File: src/rtl/note_envelope.sv
// rtl/note_envelope.sv - attack/release gain stage for note samples; optional release ramp via NOTE_ENVELOPE_RELEASE_EN
module note_envelope #(
   parameter int GAIN_BITS    = 8,
   parameter int ATTACK_STEP  = 8,
   parameter int RELEASE_STEP = 4
) (
   input  logic                  clk,
   input  logic                  reset,
   input  logic                  play_enable,
   input  logic                  note_start,
   input  logic                  note_end,
   input  logic signed [15:0]    sample_in,
   input  logic                  sample_in_ready,
   output logic signed [15:0]    sample_out,
   output logic                  sample_out_ready,
   output logic [GAIN_BITS:0]    gain
);

   typedef enum logic [1:0] {
      IDLE    = 2'd0,
      ATTACK  = 2'd1,
      SUSTAIN = 2'd2,
      RELEASE = 2'd3
   } state_t;

   localparam int PW = 16 + GAIN_BITS + 2;
   localparam logic [GAIN_BITS+1:0] UNITY_W = (GAIN_BITS+2)'(1 << GAIN_BITS);
   localparam logic [GAIN_BITS:0]   UNITY   = (GAIN_BITS+1)'(1 << GAIN_BITS);
   localparam logic [GAIN_BITS+1:0] ATK_W   = (GAIN_BITS+2)'(ATTACK_STEP);
`ifdef NOTE_ENVELOPE_RELEASE_EN
   localparam logic [GAIN_BITS:0]   REL     = (GAIN_BITS+1)'(RELEASE_STEP);
`endif

   state_t                state_q, state_d;
   logic [GAIN_BITS:0]    gain_q, gain_d;
   logic [GAIN_BITS+1:0]  attack_sum;
   logic signed [PW-1:0]  sample_ext, gain_ext, product, shifted;
   logic signed [15:0]    scaled;
   logic                  unused_bits;

   // Scale by the gain held before this cycle's step; the shift floors toward -inf
   always_comb begin
      sample_ext = PW'(sample_in);
      gain_ext   = PW'(gain_q);
      product    = sample_ext * gain_ext;
      shifted    = product >>> GAIN_BITS;
      scaled     = shifted[15:0];
   end

`ifdef NOTE_ENVELOPE_RELEASE_EN
   assign unused_bits = ^{shifted[PW-1:16]};
`else
   assign unused_bits = ^{shifted[PW-1:16], (RELEASE_STEP != 0)};
`endif

   // Next state and gain: note strobes first, then one step chosen by the resulting state
   always_comb begin
      state_d    = state_q;
      gain_d     = gain_q;
      attack_sum = {1'b0, gain_q} + ATK_W;
      if (note_start) begin
         state_d = ATTACK;
      end else if (note_end && (state_q == ATTACK || state_q == SUSTAIN)) begin
`ifdef NOTE_ENVELOPE_RELEASE_EN
         state_d = RELEASE;
`else
         state_d = IDLE;
         gain_d  = '0;
`endif
      end
      if (sample_in_ready && play_enable) begin
         case (state_d)
            ATTACK: begin
               if (attack_sum >= UNITY_W) begin
                  gain_d  = UNITY;
                  state_d = SUSTAIN;
               end else begin
                  gain_d = attack_sum[GAIN_BITS:0];
               end
            end
`ifdef NOTE_ENVELOPE_RELEASE_EN
            RELEASE: begin
               if (gain_q <= REL) begin
                  gain_d  = '0;
                  state_d = IDLE;
               end else begin
                  gain_d = gain_q - REL;
               end
            end
`endif
            default: begin
            end
         endcase
      end
   end

   // State, gain and registered output sample
   always_ff @(posedge clk) begin
      if (reset) begin
         state_q          <= IDLE;
         gain_q           <= '0;
         sample_out       <= '0;
         sample_out_ready <= 1'b0;
      end else begin
         state_q          <= state_d;
         gain_q           <= gain_d;
         sample_out_ready <= sample_in_ready;
         if (sample_in_ready) begin
            sample_out <= scaled;
         end
      end
   end

   assign gain = gain_q;

endmodule
File: config.mk
export PLATFORM = asap7
export DESIGN_NAME = note_envelope
export DESIGN_NICKNAME = d
export VERILOG_FILES = /design/src/rtl/note_envelope.sv
export SDC_FILE = /design/constraint.sdc
export NUM_CORES = 1
export LEC_CHECK = 0
export ABC_AREA = 1
export CAP_MARGIN = 20
export CORE_ASPECT_RATIO = 0.9
export CORE_MARGIN = 1
export CORE_UTILIZATION = 25
export CORNER = TC
export DETAILED_ROUTE_END_ITERATION = 6
export DONT_BUFFER_PORTS = 1
export HOLD_SLACK_MARGIN = 3.0
export PLACE_DENSITY = 0.47
export SYNTH_ARGS = -nofsm -noshare
export SYNTH_HDL_FRONTEND = slang
export SYNTH_SLANG_ARGS = --single-unit
File: constraint.sdc
# times in ps, capacitances in fF
create_clock -name clk -period 2430 [get_ports clk]
set_clock_uncertainty 10 [all_clocks]
set_input_delay 486 -clock clk [delete_from_list [all_inputs] [get_ports clk]]
set_output_delay 486 -clock clk [all_outputs]
set_load 5 [all_outputs]
==> results by group, run 1 <==
Run
  • Max Cap Viol: 0

Route
  • Via Count: a little over 6000
  • WL final: just under 2000 µm
  • DR iter-0 viols: about 150
  • Avg WL per Cell: slightly below 2 µm
  • Detailed Routing Iterations Pass 1: 4
  • ANT nets after route: 0
  • Vias per cell: between 6 and 7
  • Drt drc: 0

Clock tree
  • Clk slew on worst S/H paths: around 32 ps
  • Root Driver: BUFx4
  • Setup Buffers After CTS: 0
  • Clk buf depth: 2
  • Clock sinks: 28
  • TritonCTS clock tree: built
  • Post-CTS sizing: 0
  • Clock latency on the worst-skew pair: about 57 ps
  • Num CTS Buffers: 3
  • # H-tree levels: 1
  • Cts hold-fix bufs: 0

Setup path
  • CP max-delay cell: FAx1
  • Crit. End Element: register
  • CP top delay family: adder cells
  • Worst reg2reg path depth: 17
  • Crit path DAT: about 1200 ps
  • Critical Path Start Type: input pin
  • Worst-path maximum fanout: 10
  • Worst reg2reg path endpoint: sample_out[15]$_SDFFE_PP0P_
  • Critical Path RT: 2465 ps
  • Reg2Reg Launch Point: gain[5]$_SDFF_PP0_
  • Worst path buffer plus inverter count: 4
  • Crit-path max cell delay: ~83 ps
  • Critical path type: input pin to register
  • Crit-path cells: INVx1, NOR2x1, INVx1, OA21x2, NOR2x1, AO21x1, INVx1, FAx1, FAx1, FAx1, INVx1, FAx1, XNOR2x2, AND2x2, AND2x2, AO221x1, AOI21x1, XOR2x2, OA21x2
  • Reg2Reg Setup Slack: ~1600 ps

Die
  • Initial Util: 0.2530
  • Die extent in y: 20.27 µm
  • Core box area: ~370 µm²
  • Die ar.: approximately 450 µm²
  • Row cnt: 67
  • Die width: ~22 µm
  • I/O pin count: 48

Logic synthesis
  • Most numerous cell in the Yosys netlist: INVx1
  • Synth async-reset ratio: 0
  • Gate Count Post-Synth: approximately 900
  • Cell area after synthesis: 92.67 µm²
  • Netlist cell types: 36
  • Avg Inst Size Synth: about 0.10 µm²
  • Area contributors post-synth: FAx1, NOR2x1, INVx1
  • Seq/Total Area, Yosys: 0.08811
  • Flops & latches, synth: 28
  • Post-synth net total: between 1000 and 1500
  • Yosys warns: 1
  • Top cell type's share of synthesized area: 0.2335
  • Post-synth top cells: INVx1, NOR2x1, FAx1
  • Main synth FF type: DFFHQNx1
  • Yosys top cell by area: FAx1

STA
  • Tmin final: 1120 ps
  • Tcrit/Tclk final: 0.4611
  • Max Clock Freq: ~0.9 GHz
  • Slew Limit Fails: 0
  • Worst Max-Slew Pin Slew: between 200 and 250 ps
  • Unrepaired setup endpoints after global routing: false
  • Final Hold Vio Count: 0
  • Final setup viols: 0
  • Final setup TNS: 0 ps
  • Slew HR: 0.2828

Place
  • Quantity of I/O buffers inserted on ports: 0
  • RePlAce Congestion: around 0.55
  • Hpwl dp: 1698 µm

GRT
  • Total congestion overflow: 0
  • First-pass GRT wire length: around 3100 µm
  • Largest net degree at the start of global routing: 22
  • Vias in the first global route: slightly below 6000
  • GRT Util Overall: 0.05372

Power and ir drop
  • Power per Cell Area: about 350 mW/mm²
  • P_leak: between 90 and 100 nW
  • Worst VDD drop: 0.2505 mV
  • Total Power: approximately 34 µW

Worst hold path
  • HP Start: sample_out[12]$_SDFFE_PP0P_
  • HP Class: register to register
  • Hold Path End: sample_out[12]$_SDFFE_PP0P_
  • Hold path cells: 2

Final layout
  • Layout cell share with drive strength beyond 1: 0.1753
  • Net count, final: 1002
  • Area Growth Syn to Fin: 2.722%
  • N_diodes: 0

Outcome
  • Status: completed
## layout by cell type, fill, tap and decap left out, drive strengths merged, types with 13 or more instances in the layout
cell type / n
FA: 106
DFFHQN: 28
OA21: 16
XNOR2: 13
NOR2: 165
XOR2: 51
AO21: 47
AOI21: 33
NAND2: 34
OAI21: 25
AND2: 44
AND3: 13
INV: 268
## cell type report
type	count	area (µm²)
fillers	1749	271.1
multi-input cells	570	70.32
inverters	267	12.07
flip-flops and latches	28	8.165
well taps	134	3.907
repair buffers	4	0.3499
clock buffers	3	0.3062
clock inverters	1	0.07290
## routing by layer
| metal | vias to the layer above | wire (µm) | part of all wire | track usage |
|---|---|---|---|---|
| M6 | 0 | 0 | 0 | 0 |
| M7 | - | 0 | 0 | 0 |
| M3 | 236 | 912 | 0.47 | 0.1053 |
| M4 | 26 | 142 | 0.073 | 0.01489 |
| M5 | 0 | 23 | 0.012 | 0.004319 |
| M2 | 3500 | 867 | 0.45 | 0.1352 |
| M1 | 2300 | - | - | - |
## flip-flops by register name (all words and copies together) (netlist names)
| name | flops |
|---|---|
| gain | 9 |
| sample_out | 16 |
| sample_out_ready | 1 |
| state_q | 2 |
## report_power, final
part | total [mW] | internal (mW) | switching [mW] | leakage [nW]
Sequential | 0.0145 | 0.0142 | 0.000287 | 6.25
Clock | 0.00705 | 0.00245 | 0.00460 | 0.435
Combinational | 0.0120 | 0.00391 | 0.00800 | 85.0
## per-stage QoR
stage            util  std cells  hold WS (ps)  instance area (µm²)  setup WS [ps]
2_1_floorplan       -        887         54.45                92.67           1288
3_3_place_gp   0.2588       1003         56.15                94.81           1254
3_5_place_dp   0.2588       1003         56.19                94.81           1242
4_1_cts        0.2599       1007         55.73                95.19           1310
5_1_grt        0.2599       1007         56.76                95.19           1281
6_report       0.2599       1007         54.99                95.19           1310
## logic make-up after synthesis
family / Yosys count / share of synthesized area
AO/OA/AOI/OAI: 131 / 0.1493
XOR/XNOR: 64 / 0.1115
adder cells (fa/ha/maj): 107 / 0.2349
buffers and inverters: 289 / 0.1531
flip-flops: 28 / 0.08811
AND/OR/NAND/NOR: 268 / 0.2631
## worst reg2reg max path, stage by stage, from the launching register on
cell and delay [ps]:
DFFHQNx1 141, INVx1 99, OR3x1 50, OA21x2 21, OR3x1 27, OA21x2 22, FAx1 79, FAx1 78
FAx1 55, INVx1 22, FAx1 60, XNOR2x2 42, AND2x2 23, AND2x2 21, AO221x1 27, AOI21x1 11
XOR2x2 33, OA21x2 20
## how the worst max path moves through the flow
stage / startpoint / end / slack [ps] / cells after the start
5_1_grt: sample_in[15] / sample_out[15]$_SDFFE_PP0P_ / 1281 / 19
2_1_floorplan: sample_in[15] / sample_out[14]$_SDFFE_PP0P_ / 1288 / 23
3_5_place_dp: sample_in[15] / sample_out[15]$_SDFFE_PP0P_ / 1242 / 19
4_1_cts: sample_in[15] / sample_out[15]$_SDFFE_PP0P_ / 1310 / 19
3_3_place_gp: sample_in[15] / sample_out[15]$_SDFFE_PP0P_ / 1254 / 19
6_report: sample_in[15] / sample_out[15]$_SDFFE_PP0P_ / 1310 / 19
Power figures use the tool's default switching activity.
==> run 2, diff against run 1 <==
Settings changed: ABC_AREA 1 to 0, PLACE_DENSITY 0.47 to 0.48.
Clock period 2430 ps to 1000 ps, I/O delays scaled along.
==> run 2 against run 1 <==
- clock power grew 150%
- core utilization shrank 0.063 points
- critical endpoint is now sample_out[13]$_SDFFE_PP0P_
- cell area shrank 5.3%
==> results by group, run 2 <==
Outcome
  • Status: completed

Place
  • Quantity of I/O buffers inserted on ports: 0
  • RePlAce Congestion: between 0.5 and 0.6
  • Hpwl dp: ~1500 µm

Logic synthesis
  • Yosys top cell by area: FAx1
  • XOR/XNOR share of the synthesized area: 0.1216
  • Flops & latches, synth: 28
  • Simple-gate portion of the synthesized area: 0.2604
  • Most numerous cell in the Yosys netlist: INVx1
  • Top cell type's share of synthesized area: 0.2432
  • Synth async-reset ratio: 0
  • Main synth FF type: DFFHQNx1
  • Post-synth top cells: INVx1, AND2x2, FAx1
  • Adder-Cell Fraction of Synth Area: 0.2756
  • Cell area after synthesis: ~90 µm²
  • Area contributors post-synth: FAx1, AND2x2, INVx1
  • Post-synthesis compound-gate area fraction: 0.1085
  • Gate Count Post-Synth: 823
  • Avg Inst Size Synth: around 0.11 µm²
  • Seq/Total Area, Yosys: 0.09177
  • Post-synth net total: 951
  • Main combinational cell family by area after synthesis: adder cells
  • Netlist cell types: 33
  • Yosys warns: 1

Final layout
  • Most common cell after layout, fill and taps aside: INVx1
  • Top reg by flops: sample_out
  • Most frequent cells in the layout: INVx1, AND2x2, FAx1
  • Largest register FFs: 16
  • Area Growth Syn to Fin: 1.344%
  • Net count, final: a little over 900
  • Fillers: roughly 1700
  • N_diodes: 0
  • Layout cell share with drive strength beyond 1: 0.3561

Die
  • Die width: about 22 µm
  • Initial Util: 0.2558
  • Die ar.: around 440 µm²
  • I/O pin count: 48
  • Die extent in y: 19.90 µm
  • Core box area: approximately 350 µm²
  • Row cnt: 65

Setup path
  • Crit. End Element: register
  • Worst reg2reg path depth: 19
  • Crit-path cells: INVx1, AND2x2, FAx1, INVx1, FAx1, INVx1, FAx1, INVx1, FAx1, INVx1, FAx1, OR2x2, MAJx2, MAJx2, AO21x1, OA211x2, OA31x2, OA211x2, AOI211x1
  • Crit-path max cell delay: approximately 90 ps
  • CP max-delay cell: INVx1
  • Critical path type: register to register
  • Setup crit start: gain[5]$_SDFF_PP0_
  • WP depth: 19
  • Worst path buffer plus inverter count: 5
  • Critical Path Start Type: register
  • Worst-path maximum fanout: 17
  • Crit path DAT: 881 ps
  • Reg2Reg Launch Point: gain[5]$_SDFF_PP0_
  • Critical Path RT: between 1000 and 1500 ps
  • CP top delay family: adder cells

GRT
  • First-pass GRT wire length: about 3000 µm
  • GRT Util Overall: 0.05292
  • Vias in the first global route: ~5700
  • Largest net degree at the start of global routing: 31
  • Total congestion overflow: 0

Route
  • M2 wire length: between 800 and 900 µm
  • ANT nets after route: 0
  • DR iter-0 viols: 196
  • Vias per cell: 6.375
  • DR WL M3: 869 µm
  • Avg WL per Cell: between 2 and 2.5 µm
  • WL final: 1847 µm
  • Drt drc: 0
  • Detailed Routing Iterations Pass 1: 5
  • M4 WL: 106 µm
  • Top sig layer: M5
  • Via Count: a little under 6000

Clock tree
  • Num CTS Buffers: 3
  • Clk buf depth: 2
  • TritonCTS clock tree: built
  • Clock sinks: 28
  • Post-CTS sizing: 0
  • Clk slew on worst S/H paths: 33 ps
  • Cts hold-fix bufs: 0
  • # H-tree levels: 1
  • Root Driver: BUFx4
  • Clock latency on the worst-skew pair: 58 ps
  • Setup Buffers After CTS: 0

STA
  • Final setup TNS: 0 ps
  • Slew HR: 0.2404
  • Tmin final: around 850 ps
  • Unrepaired setup endpoints after global routing: false
  • Tcrit/Tclk final: 0.8475
  • Final setup viols: 0
  • Final Hold Vio Count: 0
  • Max Clock Freq: about 1.2 GHz
  • Worst Max-Slew Pin Slew: 243.1 ps
  • Slew Limit Fails: 0

Run
  • Max Cap Viol: 0

Power and ir drop
  • Worst VDD drop: approximately 0.54 mV
  • P_leak: between 90 and 100 nW
  • Total Power: 84.26 µW
  • Power per Cell Area: 934.5 mW/mm²

Worst hold path
  • HP Class: register to register
  • HP Start: gain[0]$_SDFFE_PP0P_
  • Hold path cells: 1
run 2: path summary, 6_finish.rpt:
| check | end | slack (ps) |
|---|---|---|
| setup / recovery | sample_out[13]$_SDFFE_PP0P_ | 153 |
| hold / removal | gain[0]$_SDFFE_PP0P_ | 45 |
| setup reg to reg | sample_out[13]$_SDFFE_PP0P_ | 153 |
| hold reg to reg | gain[0]$_SDFFE_PP0P_ | 45 |
run 2: layout make-up:
type	count	area, µm²	area share
sequential	28	8.165	0.09056
multi-input combinational	540	68.16	0.7560
clock inverter	1	0.07290	0.0008085
inverter	215	9.492	0.1053
timing repair buffer	2	0.1750	0.001940
clock buffer	3	0.3062	0.003396
tap	130	3.791	0.04204
run 2: per-layer routing:
layer | vias to the layer above | track usage
M1 | 2140 | -
M7 | - | 0
M4 | 38 | 0.008791
M5 | 0 | 0.01149
M3 | 263 | 0.1056
M2 | 3418 | 0.1304
M6 | 0 | 0
run 2: worst register-to-register path, stage by stage (launching register included):
cell	delay [ps]
DFFHQNx1	90
INVx1	92
AND2x2	57
FAx1	42
INVx1	19
FAx1	42
INVx1	19
FAx1	41
INVx1	19
FAx1	46
INVx1	21
FAx1	82
OR2x2	41
MAJx2	30
MAJx2	28
AO21x1	21
OA211x2	42
OA31x2	37
OA211x2	36
AOI211x1	14
run 2: cell families (layout without fill, tap and decap cells):
| logic type | Yosys count | in the layout |
|---|---|---|
| AO/OA/AOI/OAI | 83 | 83 |
| XOR/XNOR | 67 | 67 |
| flip-flops | 28 | 28 |
| adder cells (fa/ha/maj) | 128 | 128 |
| buffers and inverters | 255 | 221 |
| AND/OR/NAND/NOR | 262 | 262 |
run 2: report_power, final:
part / leakage [nW] / internal [mW] / switching [mW]
Clock: 0.435 / 0.00595 / 0.0113
Combinational: 88.4 / 0.0126 / 0.0183
Sequential: 6.24 / 0.0347 / 0.00133
Total: 95.1 / 0.0532 / 0.0309
run 2: per-stage QoR:
step	util	std cells	setup slack [ps]	instance area [µm²]	hold WS (ps)
floorplan	-	823	164.4	88.97	42.94
global placement	0.2581	915	161.1	89.78	44.73
detailed placement	0.2581	915	151.7	89.78	45.36
CTS	0.2592	919	149.9	90.16	45.16
global route	0.2592	919	109.4	90.16	46.92
finish	0.2592	919	152.5	90.16	44.99
==> run 3, diff against run 2 <==
Settings changed: ABC_AREA 0 to 1.
Clock period 1000 ps to 710 ps, I/O delays scaled along.
==> run 3 against run 2 <==
- clock-buffer cell count stayed put
- via count up 11%
- register-to-register slack worse by 130 ps
- setup slack lost 130 ps
- combinational power is 60% higher
- largest cell class unchanged
==> results by group, run 3 (same netlist as run 1, synthesis figures left out) <==
STA
  • Worst Max-Slew Pin Slew: 166.5 ps
  • Slew HR: 0.4796
  • Tmin final: slightly below 700 ps
  • Final Hold Vio Count: 0
  • Unrepaired setup endpoints after global routing: true
  • Final setup TNS: 0 ps
  • Final setup viols: 0
  • Slew Limit Fails: 0
  • Tcrit/Tclk final: 0.9645
  • Max Clock Freq: 1.460 GHz

Final layout
  • Largest register FFs: 16
  • Net count, final: ~1100
  • Final core utilization: 0.2925
  • Top reg by flops: sample_out
  • Fin cells: between 1000 and 1500
  • Most frequent cells in the layout: INVx1, NOR2x1, BUFx3
  • Fillers: approximately 1800
  • N_diodes: 0
  • Area Growth Syn to Fin: 15.62%
  • Most common cell after layout, fill and taps aside: INVx1
  • Layout cell share with drive strength beyond 1: 0.2938

Route
  • Avg WL per Cell: between 1.5 and 2 µm
  • Vias per cell: ~5.7
  • Via Count: between 6000 and 7000
  • Detailed Routing Iterations Pass 1: 3
  • Drt drc: 0
  • WL final: a little under 2000 µm
  • ANT nets after route: 0
  • DR iter-0 viols: 140

Setup path
  • Critical Path RT: around 750 ps
  • Crit. End Element: register
  • Worst reg2reg path endpoint: sample_out[14]$_SDFFE_PP0P_
  • Reg2Reg Launch Point: gain[2]$_SDFFE_PP0P_
  • Worst-path maximum fanout: 6
  • Crit path DAT: 720 ps
  • Worst reg2reg path depth: 22
  • Setup crit start: sample_in[10]
  • Crit-path max cell delay: 79 ps
  • Critical Path Start Type: input pin
  • Crit-path cells: INVx2, BUFx6f, NOR2x1, FAx1, INVx1, FAx1, INVx1, FAx1, INVx1, FAx1, INVx1, FAx1, XOR2x2, AND2x2, AND2x2, INVx1, OAI21x1, AOI21x1, XOR2x2, OA21x2
  • Critical path type: input pin to register
  • Reg2Reg Setup Slack: 26 ps
  • CP max-delay cell: FAx1
  • Worst path buffer plus inverter count: 7
  • CP top delay family: adder cells

Clock tree
  • # H-tree levels: 1
  • Clock sinks: 28
  • Clock latency on the worst-skew pair: around 57 ps
  • Clk buf depth: 2
  • TritonCTS clock tree: built
  • Cts hold-fix bufs: 0
  • Num CTS Buffers: 3
  • Clk slew on worst S/H paths: about 32 ps
  • Root Driver: BUFx4

Worst hold path
  • HP Class: register to register
  • Hold Path End: sample_out[8]$_SDFFE_PP0P_
  • Hold path cells: 2
  • HP Start: sample_out[8]$_SDFFE_PP0P_

Power and ir drop
  • P_leak: around 120 nW
  • Power per Cell Area: 1148 mW/mm²
  • Worst VDD drop: roughly 0.96 mV

GRT
  • GRT Util Overall: 0.05543
  • Vias in the first global route: 6254
  • Total congestion overflow: 0
  • Largest net degree at the start of global routing: 22
  • First-pass GRT wire length: approximately 3300 µm

Run
  • Max Cap Viol: 0

Die
  • Die width: about 22 µm
  • Core box area: about 370 µm²
  • I/O pin count: between 40 and 50
  • Die extent in y: between 20 and 25 µm
  • Row cnt: 67
  • Die ar.: 451.8 µm²
  • Initial Util: 0.2530

Place
  • Quantity of I/O buffers inserted on ports: 0
  • Hpwl dp: between 1500 and 2000 µm
  • RePlAce Congestion: roughly 0.56
  • Inst Count DP: approximately 1100

Outcome
  • Status: completed
[run 3: cell count changes in the layout (fill, tap and decap cells not counted), sizes merged, moves of 28 or more]
cell   change
AND2      -77
AO21      +35
AOI21     +28
BUF      +123
INV       +51
NOR2     +143
XNOR2     -32
XOR2      +29
[run 3: stage by stage]
stage / area, µm² / worst slack, ps / power [mW] / hold slack (ps)
after floorplan: 93.27 / -25.13 / 0.09066 / 54.45
after global placement: 105.6 / -50.77 / 0.1011 / 57.09
after detailed placement: 105.6 / -51.76 / 0.1013 / 56.89
after CTS: 106.0 / 2.799 / 0.1238 / 56.34
after global routing: 107.1 / -11.66 / 0.1281 / 58.68
final: 107.1 / 25.23 / 0.1230 / 55.26
[run 3: layer usage]
metal  routed length [µm]  track usage
M2                    878       0.1418
M3                    939       0.1075
M4                    137      0.01429
M5                     26     0.004499
M6                      0            0
M7                      0            0
[run 3: worst max-delay path by stage]
stage	endpoint	cells past startpoint
after floorplan	sample_out[14]$_SDFFE_PP0P_	23
after global placement	sample_out[14]$_SDFFE_PP0P_	21
after detailed placement	sample_out[9]$_SDFFE_PP0P_	20
after CTS	sample_out[14]$_SDFFE_PP0P_	20
after global routing	sample_out[14]$_SDFFE_PP0P_	22
final	sample_out[15]$_SDFFE_PP0P_	20
[run 3: what timing repair did]
| item | in CTS | in global routing |
|---|---|---|
| setup buffers | 0 | 10 |
| resized for setup | 0 | 8 |
| setup endpoints to repair | 0 | 14 |
[run 3: where the power goes]
| part | internal (mW) | switching, mW |
|---|---|---|
| logic | 0.0206 | 0.0290 |
| clock network | 0.00836 | 0.0154 |
| registers | 0.0486 | 0.000845 |
| total | 0.0776 | 0.0453 |
[run 3: cell type report]
cell class | instances | area, µm² | share of cell area
Tap cell | 134 | 3.907 | 0.03647
Clock inverter | 1 | 0.07290 | 0.0006804
Timing Repair Buffer | 125 | 11.58 | 0.1080
Inverter | 267 | 12.64 | 0.1180
Clock buffer | 3 | 0.3062 | 0.002858
Sequential cell | 28 | 8.194 | 0.07647
Multi-Input combinational cell | 570 | 70.45 | 0.6575
[run 3: worst register-to-register path, stage by stage, from the launching register on]
cell,delay [ps]
DFFHQNx2,76
BUFx3,27
INVx3,7
OR3x1,26
OA21x2,21
XOR2x2,44
FAx1,51
INVx1,17
FAx1,54
INVx1,18
FAx1,49
INVx1,20
FAx1,64
XOR2x2,42
AND2x2,22
AND2x2,20
AND2x2,20
OR3x1,26
INVx1,11
OAI21x1,16
INVx2,11
NAND2x1,10
AOI21x1,11
